==> src/rtl/tis_pkg.sv <==
// Shared constants and types for the TIS stream endpoints.
// Both the input-stream source and the output capture use them.
package tis_pkg;

   localparam int WORD_W       = 11;
   localparam int STREAM_DEPTH = 39;
   localparam int LEN_W        = 6;

   typedef logic signed [WORD_W-1:0] word_t;

   typedef enum logic [1:0] {
      IDLE,
      ACCEPT,
      DONE
   } outstream_state_e;

endpackage

==> src/rtl/outstream.sv <==
// Output-side capture channel: accepts up to DEPTH words from a node,
// stores them in order and checks them against a reference array.
module outstream #(
   parameter int WIDTH = tis_pkg::WORD_W,
   parameter int DEPTH = tis_pkg::STREAM_DEPTH,
   parameter int LEN_W = tis_pkg::LEN_W
) (
   input  logic                    clk,
   input  logic                    rst,
   input  logic        [LEN_W-1:0] length,
   input  logic signed [WIDTH-1:0] expected [DEPTH],
   input  logic                    write,
   input  logic signed [WIDTH-1:0] in,
   output logic                    read,
   output logic        [LEN_W-1:0] count,
   output logic signed [WIDTH-1:0] captured [DEPTH],
   output logic                    done,
   output logic                    mismatch,
   output logic        [LEN_W-1:0] err_idx,
   output logic                    pass
);

   import tis_pkg::*;

   outstream_state_e state, state_d;

   logic [LEN_W-1:0] len_q;
   logic [LEN_W-1:0] len_c;
   logic             xfer;
   logic             last;
   logic             read_d;

   assign len_c = (length > LEN_W'(DEPTH)) ? LEN_W'(DEPTH) : length;
   assign xfer  = write && read;
   assign last  = (count + LEN_W'(1)) == len_q;

   always_comb begin
      state_d = state;
      unique case (state)
         IDLE: begin
            state_d = (len_c == '0) ? DONE : ACCEPT;
         end
         ACCEPT: begin
            if (xfer && last) state_d = DONE;
         end
         DONE: begin
            state_d = DONE;
         end
         default: begin
            state_d = IDLE;
         end
      endcase
      read_d = (state_d == ACCEPT);
   end

   // read is registered so the node never sees a combinational path from write
   always_ff @(posedge clk) begin
      if (rst) begin
         state    <= IDLE;
         read     <= 1'b0;
         count    <= '0;
         mismatch <= 1'b0;
         err_idx  <= '0;
         len_q    <= '0;
         for (int i = 0; i < DEPTH; i++) captured[i] <= '0;
      end else begin
         state <= state_d;
         read  <= read_d;
         if (state == IDLE) len_q <= len_c;
         if (xfer) begin
            captured[count] <= in;
            count           <= count + LEN_W'(1);
            if ((in != expected[count]) && !mismatch) begin
               mismatch <= 1'b1;
               err_idx  <= count;
            end
         end
      end
   end

   assign done = (state == DONE);
   assign pass = done && !mismatch;

endmodule

==> config.mk <==
export PLATFORM = asap7
export DESIGN_NAME = outstream
export DESIGN_NICKNAME = d
export VERILOG_FILES = /design/src/rtl/tis_pkg.sv /design/src/rtl/outstream.sv
export SDC_FILE = /design/constraint.sdc
export NUM_CORES = 1
export LEC_CHECK = 0
export BUFFER_PORTS_ARGS = -buffer_cell BUFx4_ASAP7_75t_R
export CORE_ASPECT_RATIO = 2
export CORE_MARGIN = 0.75
export CORE_UTILIZATION = 49
export CORNER = WC
export CTS_BUF_LIST = BUFx2_ASAP7_75t_R BUFx4_ASAP7_75t_R BUFx8_ASAP7_75t_R
export DETAILED_ROUTE_END_ITERATION = 8
export PLACE_DENSITY = 0.86
export SLEW_MARGIN = 10
export SYNTH_ARGS = -nofsm -noshare
export SYNTH_HDL_FRONTEND = slang
export SYNTH_SLANG_ARGS = --single-unit
==> constraint.sdc <==
# times in ps, capacitances in fF
create_clock -name clk -period 730 [get_ports clk]
set_clock_uncertainty 15 [all_clocks]
set_input_delay 73 -clock clk [delete_from_list [all_inputs] [get_ports clk]]
set_output_delay 73 -clock clk [all_outputs]
set_load 1 [all_outputs]
# Yosys cells after proc, flatten, opt, wreduce, memory -nomap -nowiden
# Cells that the tools add are included.
# Widths: inputs -> output; s select.
# word_totals
reg_bits	451
in_bits	449
out_inout_bits	445
word_cells	74
# op_classes
add_sub_neg	1
n_lt_le_gt_ge	3
eq_ne	5
n_mux	10
bitwise	1
n_reduce_logical	9
# op_table
operator	n
$bwmux 429	1
$bmux 11 s6	1
$demux 11 s6	1
$mux 11	3
$ne 11x11->1	1
$ge 7x7->1 const B	1
$lt 7x1->1 const B	1
$not 6->7	1
$add 6x1->6 const B	1
$eq 6x6->1	1
$gt 6x6->1 const B	1
$logic_not 6->1	1
$mux 6	1
$pmux 2 s3	1
$logic_and 1x1->1	5
$eq 2x1->1 const B	2
$mux 2	2
$eq 2x2->1 const B	1
$logic_not 2->1	1
$reduce_and 2->1	1
$logic_not 1->1	1

# Logic depth before layout (Yosys ltp)
# Gate-level depths: netlist of run 1.
# logic_depth
ltp_word	7
ltp_mapped	15
ltp_nobuf	10

# Worst setup path before layout of run 1
# Ideal clock, no wire load.
# synth_timing
kind	register to register
from	reg count[1]
to	reg err_idx[5]
setup_ps	27.3
t_arrival_ps	729.8
required_ps	687.7
slack_ps	-42.1
path_stages_with_launch	15
n_path_buf	4
period_less_slack_ps	772.1
cell_sequence	DFFHQNx1 BUFx6f NOR2x2 BUFx2 AND2x2 OR4x1 AO33x2 AOI211x1 XNOR2x2 OR5x1 OR5x1 BUFx3 NAND2x1 OA211x2 BUFx3
# synth_via
elab_chain_len	7
# synth_lines
item	line_no	rtl
from (decl)	outstream.sv:15	output logic [LEN_W-1:0] count,
from (signal assigned)	outstream.sv:72	count <= count + LEN_W'(1);
$not 6->7 (implied by the code)	outstream.sv:73	if ((in != expected[count]) && !mismatch) begin
$bmux 11 s6	outstream.sv:73	
$mux 11 (implied by the code) (2 in series)	outstream.sv:73	
$ne 11x11->1	outstream.sv:73	
$logic_and 1x1->1	outstream.sv:73	
$reduce_and 2->1 (no line)	n/a	
to (signal assigned)	outstream.sv:75	err_idx <= count;
to (decl)	outstream.sv:19	output logic [LEN_W-1:0] err_idx,
# Every way passes these cells. The select of a mux whose other input is x is not followed.
# A chain may end at the register's enable or synchronous reset.

# Worst setup path in the final report of run 1
# Ends and elaborated chain as after synthesis.

==> tab_implementation.tex, run 1 <==
\begin{tabular}{lr}
\hline
Metric & Value \\
\hline
\multicolumn{2}{l}{\textbf{Route}} \\
Mean number of vias per cell & 7.816 \\
Final Routed Wirelength & 12,460 microns \\
Number of nets with antenna violations after routing & 0 \\
Number of DRC violations after detailed-routing iteration 0 & 786 \\
1st-pass router iterations & 4 \\
M3 wire len & 5984 microns \\
Routed wire length on M4 & 1808 microns \\
Wl on M2 & 3528 microns \\
Via count & 31,050 \\
Post-DR wirelength/cell & 3.136 microns \\
Post-route DRC & 0 \\
\multicolumn{2}{l}{\textbf{Synth}} \\
Largest cells by area after synthesis & DFFHQNx1\_ASAP7\_75t\_R 35\%, OA211x2\_ASAP7\_75t\_R 16\%, BUFx2\_ASAP7\_75t\_R 14\%, AO21x1\_ASAP7\_75t\_R 8.2\%, NAND2x1\_ASAP7\_75t\_R 6.5\% \\
Summed instance area of the synthesized netlist & 370.8 sq um \\
Cell type with the highest aggregate area in the netlist & DFFHQNx1\_ASAP7\_75t\_R \\
Most common flop cell mapped by yosys & DFFHQNx1\_ASAP7\_75t\_R \\
Area share of the largest cell type after synthesis & 0.3539 \\
Fraction of registers with async set or reset after synthesis & 0 \\
Number of storage elements in the synthesis netlist & 450 \\
Number of unique standard cell types used by synthesis & 39 \\
Post-Syn Area per Cell & 0.1134 sq um \\
Seq/Total Area, Yosys & 0.3539 \\
Number of standard cells after synthesis & 3,269 \\
Yosys warnings & 1 \\
Post-synthesis net count & 3,718 \\
\multicolumn{2}{l}{\textbf{Place}} \\
\# placed instances & 3,891 \\
Worst slack at placement & -88.05 ps \\
Quantity of I/O buffers inserted on ports & 893 \\
Detailed-placement wirelength estimate & 9593 microns \\
Gpl congestion & 0.6540 \\
\multicolumn{2}{l}{\textbf{Cells and area}} \\
Final cell utilization of the core & 0.5918 \\
Filler cell count & 3,609 \\
Fin cells & 3,972 \\
Diodes inserted & 0 \\
Final Net Count & 4,109 \\
Share of cells above drive strength 1 & 0.5109 \\
Area Growth Syn to Fin & 19.79\% \\
\multicolumn{2}{l}{\textbf{Setup path}} \\
Worst-path fanout max & 27 \\
Number of logic stages on the critical path including buffering & 12 \\
Gate family responsible for the most delay along the worst path & simple AND/OR/NAND/NOR gates \\
Critical Path Slowest Stage Cell & DFFHQNx3\_ASAP7\_75t\_R \\
Cells along the critical path & BUFx12f, BUFx6f, AND2x2, AO21x1, AO221x1, AO32x1, OR4x1, XOR2x2, OR5x1, OR5x2, NAND2x2, OA211x2 \\
Endpoint class of the critical path & flip-flop \\
Destination of the critical timing path & err\_idx[5]\$\_SDFFE\_PP0P\_ \\
R2r setup slk & -85 ps \\
Critical register-to-register path endpoint & err\_idx[5]\$\_SDFFE\_PP0P\_ \\
Crit path launch type & flip-flop \\
Endpoint arrival time on the critical path & 903 ps \\
First element of the critical path & count[1]\$\_SDFFE\_PP0P\_ \\
Beginning of the worst register-to-register path & count[1]\$\_SDFFE\_PP0P\_ \\
Slowest stage delay, CP & 128 ps \\
Number of buffer and inverter stages on the critical path & 2 \\
Data required, critical path & 818 ps \\
Worst r2r path cells & 12 \\
Crit Path Category & flip-flop to flip-flop \\
\multicolumn{2}{l}{\textbf{Timing}} \\
Relative slew slack & 0.3032 \\
Post-route setup TNS & -593.6 ps \\
Final setup slack of the worst path & -85.24 ps \\
Final slew viol count & 0 \\
Hold Fails Final Rpt & 0 \\
Unrepaired setup endpoints after global routing & true \\
Worst-margin pin slew & 223.0 ps \\
Setup-failing EPs final & 7 \\
Ratio of final minimum period to clock period & 1.117 \\
Highest Clock Rate & 1.227 GHz \\
Final critical path time including I/O delays and setup & 815.2 ps \\
\multicolumn{2}{l}{\textbf{Pwr}} \\
Switching power total & 0.0002831 W \\
Peak VDD IR & 1.708 mV \\
Sequential group share of total power & 0.488 \\
Power density over the cells & 2701 nW/um\^{}2 \\
Clock power frac & 0.343 \\
Total leakage power & 7439 nW \\
Combinational Power Share & 0.168 \\
Switching Fraction & 0.2359 \\
Power consumption & 0.001200 W \\
Cell-internal power & 0.0009092 W \\
\multicolumn{2}{l}{\textbf{CTS}} \\
Number of post-CTS setup repair buffers & 0 \\
CTS Root Cell & BUFx8\_ASAP7\_75t\_R \\
TritonCTS clock tree & built \\
Total clock buffers created by CTS & 46 \\
Buffer levels on the longest clock path & 3 \\
Sinks on Clock Net & 450 \\
Clock latency on the worst-skew pair & 125 ps \\
CTS H-Tree Depth & 2 \\
Worst-path clk slew & 25 ps \\
\multicolumn{2}{l}{\textbf{Global routing}} \\
Largest net degree at the start of global routing & 104 \\
First-pass GRT wire length & 17,460 microns \\
Vias in the first global route & 28,430 \\
Total routing resource utilization after global routing & 0.1708 \\
Sum of overflow across all layers after global routing & 0 \\
\multicolumn{2}{l}{\textbf{Floorplan}} \\
Horiz. Die Dim & 20.95 microns \\
Site row count & 143 \\
Top-level I/O count & 894 \\
Die Area & 846.5 sq um \\
Floorplan die height & 40.40 microns \\
Core Region & 750.6 sq um \\
Initial cell density of the core & 0.4940 \\
\multicolumn{2}{l}{\textbf{Outcome}} \\
Failing checks & negative setup slack \\
Status & finished, violations left \\
\multicolumn{2}{l}{\textbf{Hold path}} \\
Worst hold path type & input pin to flip-flop \\
Startpoint of the lowest-slack hold path & length[4] \\
\multicolumn{2}{l}{\textbf{Flow run}} \\
Max-cap check violation count & 0 \\
\hline
\end{tabular}
==> worst reg2reg max path, delay by kind of cell, from the launching register on <==
kind,cells,stage delay [ps]
AND/OR/NAND/NOR,5,330
AO/OA/AOI/OAI,4,176
flip-flops,1,128
buffers and inverters,2,103
XOR/XNOR,1,43
==> flip-flops by register name (all words and copies together) (netlist names) <==
name,flops
count,6
state,2
captured,429
mismatch,1
err_idx,6
len_q,6
==> per-layer routing <==
layer	vias up	part of all wire	global-route usage
M2	16190	0.28	0.3194
M4	576	0.15	0.07096
M3	3018	0.48	0.3512
M5	2	0.089	0.09476
M1	11260	-	-
M6	2	0.000080	0.0001502
M7	-	0.0015	0.002295
==> area by class of cell <==
| class | count | area, sq um | area share |
|---|---|---|---|
| Timing Repair Buffer | 1073 | 107.3 | 0.2415 |
| Inverter | 490 | 21.62 | 0.04868 |
| Sequential cell | 450 | 131.3 | 0.2957 |
| Tap cell | 286 | 8.340 | 0.01878 |
| Clock buffer | 69 | 10.75 | 0.02419 |
| Clock inverter | 5 | 0.3937 | 0.0008863 |
| Multi-Input combinational cell | 1599 | 164.5 | 0.3703 |
==> through the flow <==
stage	cell area [sq um]	hold slack (ps)
3_5_place_dp	432.1	94.50
2_1_floorplan	371.9	89.71
5_1_grt	444.2	9.958
4_1_cts	443.9	9.679
6_report	444.2	17.14
3_3_place_gp	432.1	94.64
==> power groups by stage <==
stage	clock [W]	sequential [W]	combinational [W]
after global routing	0.000430	0.000586	0.000208
after floorplan	0	0.000605	0.000116
final	0.000412	0.000586	0.000202
after detailed placement	0	0.000606	0.000199
after CTS	0.000412	0.000586	0.000200
after global placement	0	0.000606	0.000198
==> cell usage in the layout, fill, tap and decap left out, types with 26 or more instances in the layout <==
master	netlist	final
BUFx2_ASAP7_75t_R	705	121
OR4x1_ASAP7_75t_R	45	45
OR2x2_ASAP7_75t_R	41	41
AO21x1_ASAP7_75t_R	346	346
BUFx8_ASAP7_75t_R	0	56
NAND2x1_ASAP7_75t_R	276	274
AND2x2_ASAP7_75t_R	118	118
AND3x1_ASAP7_75t_R	70	69
OR3x1_ASAP7_75t_R	26	26
INVx1_ASAP7_75t_R	488	485
AO221x1_ASAP7_75t_R	40	40
BUFx3_ASAP7_75t_R	21	38
OA211x2_ASAP7_75t_R	509	509
BUFx4_ASAP7_75t_R	0	893
DFFHQNx1_ASAP7_75t_R	450	446
==> kinds of logic after synthesis <==
group,after synthesis,share of synthesized area
buf+inv,1220,0.2029
compound gates,978,0.2906
xor+xnor,15,0.006488
simple gates,606,0.1461
flops,450,0.3539
==> Yosys cell counts, drive strengths merged, types with 4 or more instances <==
master / instances
AOI21: 8
OA21: 20
XNOR2: 9
BUF: 730
AO221: 40
AO31: 4
AO211: 9
OR2: 41
OR4: 45
AOI221: 5
AND3: 70
DFFHQN: 450
OR3: 26
AO32: 11
NOR2: 11
AO22: 5
AOI211: 9
AND2: 119
AO21: 346
XOR2: 6
NAND2: 276
INV: 490
OA211: 509
AND4: 12
==> worst min path at each step <==
stage | cells after the start | slack (ps) | endpoint
final | 5 | 17 | len_q[4]$_SDFFE_PP0P_
after global routing | 5 | 10 | len_q[4]$_SDFFE_PP0P_
after CTS | 5 | 10 | len_q[4]$_SDFFE_PP0P_
after detailed placement | 2 | 95 | len_q[3]$_SDFFE_PP0P_
after global placement | 2 | 95 | len_q[3]$_SDFFE_PP0P_
after floorplan | 3 | 90 | len_q[0]$_SDFFE_PP0P_
==> repair_timing <==
action / CTS / global route
hold buffers: 7 / 0
pin swaps: 2 / 1
gates resized for setup: 4 / 6
hold endpoints to repair: 9 / 0
setup endpoints to repair: 7 / 7
(Power assumes the default switching activity.)
==> inputs of run 2 (changes only) <==
--- a/config.mk
+++ b/config.mk
@@ -5,14 +5,15 @@
 export SDC_FILE = /design/constraint.sdc
 export NUM_CORES = 1
 export LEC_CHECK = 0
+export ABC_AREA = 1
 export BUFFER_PORTS_ARGS = -buffer_cell BUFx4_ASAP7_75t_R
 export CORE_ASPECT_RATIO = 2
 export CORE_MARGIN = 0.75
-export CORE_UTILIZATION = 49
+export CORE_UTILIZATION = 50
 export CORNER = WC
 export CTS_BUF_LIST = BUFx2_ASAP7_75t_R BUFx4_ASAP7_75t_R BUFx8_ASAP7_75t_R
 export DETAILED_ROUTE_END_ITERATION = 8
-export PLACE_DENSITY = 0.86
+export PLACE_DENSITY = 0.81
 export SLEW_MARGIN = 10
 export SYNTH_ARGS = -nofsm -noshare
 export SYNTH_HDL_FRONTEND = slang
==> tab_implementation.tex, run 2 <==
\begin{tabular}{lr}
\hline
Metric & Value \\
\hline
\multicolumn{2}{l}{\textbf{Setup path}} \\
Worst-path fanout max & 27 (unchanged) \\
Data required, critical path & 819 ps (about the same) \\
Worst r2r path cells & 16 (+4) \\
Critical Path Slowest Stage Cell & DFFHQNx3\_ASAP7\_75t\_R \\
Endpoint arrival time on the critical path & 803 ps (-100 ps) \\
Slowest stage delay, CP & 141 ps (+13 ps) \\
Beginning of the worst register-to-register path & count[1]\$\_SDFFE\_PP0P\_ \\
Crit Path Category & flip-flop to flip-flop \\
Critical register-to-register path endpoint & err\_idx[3]\$\_SDFFE\_PP0P\_ \\
Crit path launch type & flip-flop \\
Endpoint class of the critical path & flip-flop \\
R2r setup slk & 16 ps (+101 ps) \\
Cells along the critical path & BUFx3, NOR2x1, BUFx8, AOI22x1, NAND3x1, NAND2x1, NAND3x1, OAI21x1, NAND2x1, NOR2x1, NAND2x1, NOR2x1, AOI21x1, BUFx6f, OAI21x1, NOR2x2 \\
\multicolumn{2}{l}{\textbf{Synth}} \\
Post-Syn Area per Cell & 0.1127 sq um (-0.64\%) \\
Adder-Cell Fraction of Synth Area & 0 (unchanged) \\
Simple-gate portion of the synthesized area & 0.1972 (+0.05107) \\
Synthesized-area fraction occupied by xor and xnor cells & 0.003612 (-0.002876) \\
Largest cells by area after synthesis & DFFHQNx1\_ASAP7\_75t\_R 33\%, NAND2x1\_ASAP7\_75t\_R 14\%, OA211x2\_ASAP7\_75t\_R 13\%, BUFx2\_ASAP7\_75t\_R 12\%, INVx1\_ASAP7\_75t\_R 6.8\% \\
Cell type with the highest aggregate area in the netlist & DFFHQNx1\_ASAP7\_75t\_R \\
Dominant combinational cell family by area after synthesis & compound AO/OA/AOI/OAI gates \\
Most common flop cell mapped by yosys & DFFHQNx1\_ASAP7\_75t\_R \\
Summed instance area of the synthesized netlist & 399.7 sq um (+7.8\%) \\
Number of unique standard cell types used by synthesis & 34 (-13\%) \\
Post-synthesis compound-gate area fraction & 0.2683 (-0.02226) \\
Most used standard cells in the synthesized netlist & 645 x BUFx2\_ASAP7\_75t\_R, 643 x NAND2x1\_ASAP7\_75t\_R, 624 x INVx1\_ASAP7\_75t\_R, 450 x DFFHQNx1\_ASAP7\_75t\_R, 437 x OA211x2\_ASAP7\_75t\_R \\
Area share of the largest cell type after synthesis & 0.3283 (-0.02555) \\
Fraction of registers with async set or reset after synthesis & 0 (unchanged) \\
Number of standard cells after synthesis & 3,546 (+8.5\%) \\
Yosys warnings & 1 (unchanged) \\
Seq/Total Area, Yosys & 0.3283 (-0.02555) \\
Most frequent cell after synthesis & BUFx2\_ASAP7\_75t\_R \\
Post-synthesis net count & 3,995 (+7.5\%) \\
Number of storage elements in the synthesis netlist & 450 (unchanged) \\
\multicolumn{2}{l}{\textbf{CTS}} \\
Clock latency on the worst-skew pair & 125 ps (about the same) \\
Worst-path clk slew & 25 ps (about the same) \\
Total clock buffers created by CTS & 47 (+2.2\%) \\
Buffer levels on the longest clock path & 3 (unchanged) \\
TritonCTS clock tree & built \\
Sinks on Clock Net & 450 (unchanged) \\
CTS H-Tree Depth & 2 (unchanged) \\
CTS Root Cell & BUFx8\_ASAP7\_75t\_R \\
\multicolumn{2}{l}{\textbf{Pwr}} \\
Total leakage power & 7575 nW (+1.8\%) \\
Combinational Power Share & 0.193 (+0.025) \\
Sequential group share of total power & 0.457 (-0.031) \\
Peak VDD IR & 1.657 mV (-3.0\%) \\
Power consumption & 0.001288 W (+7.4\%) \\
Switching power total & 0.0003333 W (+18\%) \\
Switching Fraction & 0.2587 (+0.02280) \\
Power density over the cells & 2732 nW/um\^{}2 (+1.1\%) \\
Cell-internal power & 0.0009473 W (+4.2\%) \\
Clock power frac & 0.350 (+0.007) \\
\multicolumn{2}{l}{\textbf{Route}} \\
Number of nets with antenna violations after routing & 0 (unchanged) \\
Via count & 30,950 (-0.32\%) \\
Number of DRC violations after detailed-routing iteration 0 & 612 (-22\%) \\
Mean number of vias per cell & 7.297 (-6.6\%) \\
Wl on M2 & 3673 microns (+4.1\%) \\
1st-pass router iterations & 4 (unchanged) \\
Final Routed Wirelength & 12,200 microns (-2.1\%) \\
Routed wire length on M4 & 1718 microns (-5.0\%) \\
M3 wire len & 6113 microns (+2.2\%) \\
Post-DR wirelength/cell & 2.876 microns (-8.3\%) \\
Post-route DRC & 0 (unchanged) \\
\multicolumn{2}{l}{\textbf{Outcome}} \\
Status & completed \\
\multicolumn{2}{l}{\textbf{Floorplan}} \\
Site row count & 147 (+2.8\%) \\
Core Region & 793.0 sq um (+5.7\%) \\
Floorplan die height & 41.48 microns (+2.7\%) \\
Initial cell density of the core & 0.5040 (+0.009953) \\
Top-level I/O count & 894 (unchanged) \\
Die Area & 891.5 sq um (+5.3\%) \\
Horiz. Die Dim & 21.49 microns (+2.6\%) \\
\multicolumn{2}{l}{\textbf{Cells and area}} \\
Share of cells above drive strength 1 & 0.4135 (-0.09737) \\
Filler cell count & 4,000 (+11\%) \\
Area Growth Syn to Fin & 17.98\% \\
Commonest cells after routing, fill and taps aside & 893 x BUFx4\_ASAP7\_75t\_R, 643 x NAND2x1\_ASAP7\_75t\_R, 622 x INVx1\_ASAP7\_75t\_R, 446 x DFFHQNx1\_ASAP7\_75t\_R, 437 x OA211x2\_ASAP7\_75t\_R \\
Flip-flop count of the largest register after layout & 429 (unchanged) \\
Register with the most flip-flops & captured \\
Final cell utilization of the core & 0.5946 (+0.002831) \\
Diodes inserted & 0 (unchanged) \\
Most frequent standard cell in the layout excluding fill and tap cells & BUFx4\_ASAP7\_75t\_R \\
Final Net Count & 4,361 (+6.1\%) \\
\multicolumn{2}{l}{\textbf{Timing}} \\
Ratio of final minimum period to clock period & 0.9785 (-0.1383) \\
Highest Clock Rate & 1.400 GHz (+14\%) \\
Worst slack on hold paths & 16.80 ps (-0.3426 ps) \\
Worst-margin pin slew & 243.8 ps (+20.82 ps) \\
Post-route setup TNS & 0 ps (+593.6 ps) \\
Final setup slack of the worst path & 15.72 ps (+101.0 ps) \\
Unrepaired setup endpoints after global routing & false \\
Relative slew slack & 0.2382 (-0.06508) \\
Hold Fails Final Rpt & 0 (unchanged) \\
Final slew viol count & 0 (unchanged) \\
Setup-failing EPs final & 0 (-7) \\
Final critical path time including I/O delays and setup & 714.3 ps (-101.0 ps) \\
\multicolumn{2}{l}{\textbf{Global routing}} \\
Vias in the first global route & 28,170 (-0.91\%) \\
Total routing resource utilization after global routing & 0.1590 (-0.01180) \\
Largest net degree at the start of global routing & 130 (+25\%) \\
First-pass GRT wire length & 17,230 microns (-1.3\%) \\
Sum of overflow across all layers after global routing & 0 (unchanged) \\
\multicolumn{2}{l}{\textbf{Hold path}} \\
Worst hold path type & input pin to flip-flop \\
Count of cells along the worst hold path & 2 (-3) \\
Startpoint of the lowest-slack hold path & in[2] \\
Worst Hold Path EP & captured[79]\$\_SDFFE\_PP0P\_ \\
\multicolumn{2}{l}{\textbf{Flow run}} \\
Max-cap check violation count & 0 (unchanged) \\
\multicolumn{2}{l}{\textbf{Place}} \\
Detailed-placement wirelength estimate & 9417 microns (-1.8\%) \\
Quantity of I/O buffers inserted on ports & 893 (unchanged) \\
Worst slack at placement & -2.594 ps (+85.46 ps) \\
Gpl congestion & 0.6493 (-0.72\%) \\
\hline
\end{tabular}
[run 2: worst max path at each step]
| stage | startpoint | endpoint | slack, ps | cells past startpoint |
|---|---|---|---|---|
| finish | count[1]$_SDFFE_PP0P_ | err_idx[3]$_SDFFE_PP0P_ | 16 | 16 |
| global route | count[0]$_SDFFE_PP0P_ | err_idx[3]$_SDFFE_PP0P_ | 2 | 18 |
| CTS | count[1]$_SDFFE_PP0P_ | err_idx[3]$_SDFFE_PP0P_ | 10 | 16 |
| detailed placement | count[0]$_SDFFE_PP0P_ | err_idx[3]$_SDFFE_PP0P_ | -3 | 18 |
| global placement | count[0]$_SDFFE_PP0P_ | err_idx[2]$_SDFFE_PP0P_ | 4 | 18 |
| floorplan | count[0]$_SDFFE_PP0P_ | err_idx[0]$_SDFFE_PP0P_ | 120 | 18 |
[run 2: power by group through the flow]
| stage | clock, W | combinational, W | sequential [W] |
|---|---|---|---|
| after floorplan | 0 | 0.000159 | 0.000608 |
| after global placement | 0 | 0.000244 | 0.000609 |
| after detailed placement | 0 | 0.000245 | 0.000610 |
| after CTS | 0.000453 | 0.000247 | 0.000589 |
| after global routing | 0.000469 | 0.000256 | 0.000589 |
| final | 0.000451 | 0.000248 | 0.000589 |
[run 2: worst max-delay path: cells and delay by family, from the launching register on]
family,cells,cell delay (ps)
flops,1,141
buf+inv,3,157
simple gates,9,244
compound gates,4,109
[run 2: final cells by class]
| class | instances | area (sq um) | area share |
|---|---|---|---|
| clock inverters | 7 | 0.4957 | 0.001051 |
| clock buffers | 77 | 12.35 | 0.02619 |
| flip-flops and latches | 450 | 131.3 | 0.2785 |
| inverters | 630 | 27.86 | 0.05909 |
| well taps | 294 | 8.573 | 0.01818 |
| multi-input cells | 1764 | 187.5 | 0.3976 |
| repair buffers | 1019 | 103.4 | 0.2194 |
[run 2: stage by stage]
stage / cell area, sq um / cells
after floorplan: 399.7 / 3546
after global placement: 457.1 / 4147
after detailed placement: 457.1 / 4147
after CTS: 470.4 / 4236
after global routing: 471.5 / 4241
final: 471.5 / 4241
[run 2: logic make-up (layout without fill, tap and decap cells)]
family | Yosys count | in the layout
xor gates and xnor gates | 9 | 9
and+or+nand+nor | 857 | 857
buffers and inverters | 1332 | 1733
AOI/OAI and AO/OA | 898 | 898
DFF | 450 | 450
[run 2: routing by layer]
layer	track usage	vias up	share of wire
M1	-	11610	-
M2	0.3111	16330	0.30
M3	0.3388	2529	0.50
M4	0.06820	465	0.14
M5	0.05518	8	0.055
M6	0	2	0
M7	0.001737	-	0.0012
[run 2: what timing repair did]
action                                  CTS  global route
hold endpoints to repair                  7             1
hold buffers                              3             1
endpoints found under the setup margin    6             7
setup buffers                             2             2
resized for setup                         0            17
pin swaps                                 0             2
==> inputs of run 3 (changes only) <==
--- a/config.mk
+++ b/config.mk
@@ -11,9 +11,10 @@
 export CORE_MARGIN = 0.75
 export CORE_UTILIZATION = 50
 export CORNER = WC
-export CTS_BUF_LIST = BUFx2_ASAP7_75t_R BUFx4_ASAP7_75t_R BUFx8_ASAP7_75t_R
+export CTS_BUF_LIST = BUFx8_ASAP7_75t_R
 export DETAILED_ROUTE_END_ITERATION = 8
 export PLACE_DENSITY = 0.81
+export REMOVE_ABC_BUFFERS = 1
 export SLEW_MARGIN = 10
 export SYNTH_ARGS = -nofsm -noshare
 export SYNTH_HDL_FRONTEND = slang
==> tab_implementation.tex, run 3 (synthesis results as in run 2) <==
\begin{tabular}{lr}
\hline
Metric & Value \\
\hline
\multicolumn{2}{l}{\textbf{Hold path}} \\
Worst hold path type & input pin to flip-flop \\
\multicolumn{2}{l}{\textbf{Floorplan}} \\
Site row count & 147 (unchanged) \\
Floorplan die height & 41.48 microns (unchanged) \\
Initial cell density of the core & 0.5040 (unchanged) \\
Core Region & 793.0 sq um (unchanged) \\
Die Area & 891.5 sq um (unchanged) \\
Top-level I/O count & 894 (unchanged) \\
Horiz. Die Dim & 21.49 microns (unchanged) \\
\multicolumn{2}{l}{\textbf{Pwr}} \\
Total leakage power & 7533 nW (-0.55\%) \\
Clock power frac & 0.329 (-0.021) \\
Switching Fraction & 0.2709 (+0.01218) \\
Switching power total & 0.0003380 W (+1.4\%) \\
Peak VDD IR & 1.480 mV (-11\%) \\
Power density over the cells & 2653 nW/um\^{}2 (-2.9\%) \\
Cell-internal power & 0.0009021 W (-4.8\%) \\
Sequential group share of total power & 0.472 (+0.015) \\
Combinational Power Share & 0.199 (+0.006) \\
\multicolumn{2}{l}{\textbf{CTS}} \\
TritonCTS clock tree & built \\
CTS Root Cell & BUFx8\_ASAP7\_75t\_R \\
Buffer levels on the longest clock path & 3 (unchanged) \\
Clock latency on the worst-skew pair & 127 ps (+2 ps) \\
Sinks on Clock Net & 450 (unchanged) \\
CTS H-Tree Depth & 2 (unchanged) \\
Total clock buffers created by CTS & 48 (+2.1\%) \\
Worst-path clk slew & 24 ps (about the same) \\
\multicolumn{2}{l}{\textbf{Outcome}} \\
Status & completed \\
\multicolumn{2}{l}{\textbf{Timing}} \\
Final slew viol count & 0 (unchanged) \\
Final critical path time including I/O delays and setup & 716.6 ps (+2.286 ps) \\
Unrepaired setup endpoints after global routing & false \\
Ratio of final minimum period to clock period & 0.9816 (+0.003131) \\
Worst-margin pin slew & 241.0 ps (-2.798 ps) \\
Final setup slack of the worst path & 13.43 ps (-2.286 ps) \\
Post-route setup TNS & 0 ps (unchanged) \\
Relative slew slack & 0.2469 (+0.008743) \\
Hold Fails Final Rpt & 0 (unchanged) \\
Setup-failing EPs final & 0 (unchanged) \\
Highest Clock Rate & 1.396 GHz (-0.32\%) \\
\multicolumn{2}{l}{\textbf{Place}} \\
Detailed-placement wirelength estimate & 9456 microns (+0.42\%) \\
Quantity of I/O buffers inserted on ports & 893 (unchanged) \\
Gpl congestion & 0.6355 (-2.1\%) \\
Area after DPL & 458.0 sq um (+0.21\%) \\
Worst slack at placement & 1.529 ps (+4.123 ps) \\
\multicolumn{2}{l}{\textbf{Cells and area}} \\
Final Net Count & 4,370 (+0.21\%) \\
Register with the most flip-flops & captured \\
Final cell area excluding filler cells & 470.2 sq um (-0.28\%) \\
Filler cell count & 3,986 (-0.35\%) \\
Final cell utilization of the core & 0.5929 (-0.001655) \\
Flip-flop count of the largest register after layout & 429 (unchanged) \\
Area of combinational cells with multiple inputs & 187.5 sq um (about the same) \\
Commonest cells after routing, fill and taps aside & 894 x BUFx4\_ASAP7\_75t\_R, 643 x NAND2x1\_ASAP7\_75t\_R, 639 x INVx1\_ASAP7\_75t\_R, 446 x DFFHQNx1\_ASAP7\_75t\_R, 437 x OA211x2\_ASAP7\_75t\_R \\
Area Growth Syn to Fin & 17.65\% \\
Diodes inserted & 0 (unchanged) \\
Share of cells above drive strength 1 & 0.4101 (-0.003410) \\
Most frequent standard cell in the layout excluding fill and tap cells & BUFx4\_ASAP7\_75t\_R \\
Sequential cell area & 131.3 sq um (unchanged) \\
\multicolumn{2}{l}{\textbf{Global routing}} \\
First-pass GRT wire length & 17,330 microns (+0.60\%) \\
Largest net degree at the start of global routing & 109 (-16\%) \\
Sum of overflow across all layers after global routing & 0 (unchanged) \\
Total routing resource utilization after global routing & 0.1604 (+0.001321) \\
Vias in the first global route & 28,190 (+0.092\%) \\
\multicolumn{2}{l}{\textbf{Setup path}} \\
Worst-path fanout max & 13 (-52\%) \\
Endpoint arrival time on the critical path & 804 ps (about the same) \\
R2r setup slk & 13 ps (-2 ps) \\
Data required, critical path & 818 ps (about the same) \\
Crit Path Category & flip-flop to flip-flop \\
Crit path launch type & flip-flop \\
Endpoint class of the critical path & flip-flop \\
\multicolumn{2}{l}{\textbf{Route}} \\
Number of nets with antenna violations after routing & 0 (unchanged) \\
Via count & 30,940 (-0.016\%) \\
Post-route DRC & 0 (unchanged) \\
Post-DR wirelength/cell & 2.892 microns (+0.56\%) \\
Final Routed Wirelength & 12,280 microns (+0.71\%) \\
Mean number of vias per cell & 7.285 (-0.16\%) \\
1st-pass router iterations & 4 (unchanged) \\
Number of DRC violations after detailed-routing iteration 0 & 591 (-3.4\%) \\
\multicolumn{2}{l}{\textbf{Flow run}} \\
Max-cap check violation count & 0 (unchanged) \\
\hline
\end{tabular}
run 3: changes by cell type in the layout (fill, tap and decap cells not counted), moves of 2 or more:
cell | before | now
BUFx8_ASAP7_75t_R | 67 | 55
BUFx2_ASAP7_75t_R | 86 | 80
BUFx12f_ASAP7_75t_R | 3 | 0
BUFx3_ASAP7_75t_R | 12 | 19
INVx1_ASAP7_75t_R | 622 | 639
BUFx5_ASAP7_75t_R | 9 | 3
BUFx4f_ASAP7_75t_R | 3 | 1
BUFx6f_ASAP7_75t_R | 22 | 30
INVx3_ASAP7_75t_R | 4 | 7
run 3: critical path: stages (launching register included):
cell                  delay [ps]
DFFHQNx3_ASAP7_75t_R         128
BUFx6f_ASAP7_75t_R            45
NOR2x1_ASAP7_75t_R            38
BUFx2_ASAP7_75t_R             67
NAND2x1_ASAP7_75t_R           33
OAI21x1_ASAP7_75t_R           19
NOR2x1_ASAP7_75t_R            21
AOI21x1_ASAP7_75t_R           32
NAND2x1_ASAP7_75t_R           28
INVx1_ASAP7_75t_R             21
NOR2x1_ASAP7_75t_R            22
NAND3x1_ASAP7_75t_R           22
NAND2x1_ASAP7_75t_R           23
NAND3x1_ASAP7_75t_R           37
NOR2x1_ASAP7_75t_R            25
AOI21x1_ASAP7_75t_R           23
BUFx6f_ASAP7_75t_R            39
OAI21x1_ASAP7_75t_R           26
NOR2x2_ASAP7_75t_R            20
run 3: final cells by class:
type	instances	area share
clock buffer	55	0.02047
clock inverter	27	0.003690
inverter	630	0.05926
multi-input combinational	1764	0.3988
sequential	450	0.2793
tap	294	0.01823
timing repair buffer	1027	0.2203
run 3: routing by layer:
layer  track usage  wire length (microns)  share of wire  up-vias
M7               0                      0              0        -
M6               0                      0              0        0
M5         0.05233                    657          0.053        4
M4         0.06736                   1712           0.14      445
M3          0.3499                   6187           0.50     2469
M2          0.3090                   3725           0.30    16390
M1               -                      -              -    11630
run 3: worst paths after layout:
check                                  to                    start  cells after the start
setup / recovery  err_idx[2]$_SDFFE_PP0P_    count[0]$_SDFFE_PP0P_                     18
setup reg to reg  err_idx[2]$_SDFFE_PP0P_    count[0]$_SDFFE_PP0P_                     18
hold / removal        state[1]$_SDFF_PP0_                length[2]                      4
hold reg to reg   err_idx[5]$_SDFFE_PP0P_  err_idx[5]$_SDFFE_PP0P_                      3
run 3: repair_timing:
action                                  4_1_cts  5_1_grt
setup buffers                                 1        5
hold buffers                                  2        0
pin swaps                                     0        1
endpoints found under the hold margin         6        0
endpoints found under the setup margin        1        7
resized for setup                             0        3
run 3: metrics by stage:
stage	std cells	power, W	hold slack (ps)
after detailed placement	4157	0.0008557	90.19
after global routing	4247	0.001276	0.7064
after floorplan	2844	0.0007605	49.32
final	4247	0.001248	12.35
after CTS	4242	0.001248	5.773
after global placement	4157	0.0008545	89.65
run 3: power by group through the flow:
stage               registers [W]  clock network (W)  logic (W)
floorplan                0.000614                  0   0.000146
global placement         0.000609                  0   0.000245
detailed placement       0.000609                  0   0.000246
CTS                      0.000589           0.000412   0.000247
global route             0.000589           0.000430   0.000257
finish                   0.000589           0.000410   0.000248
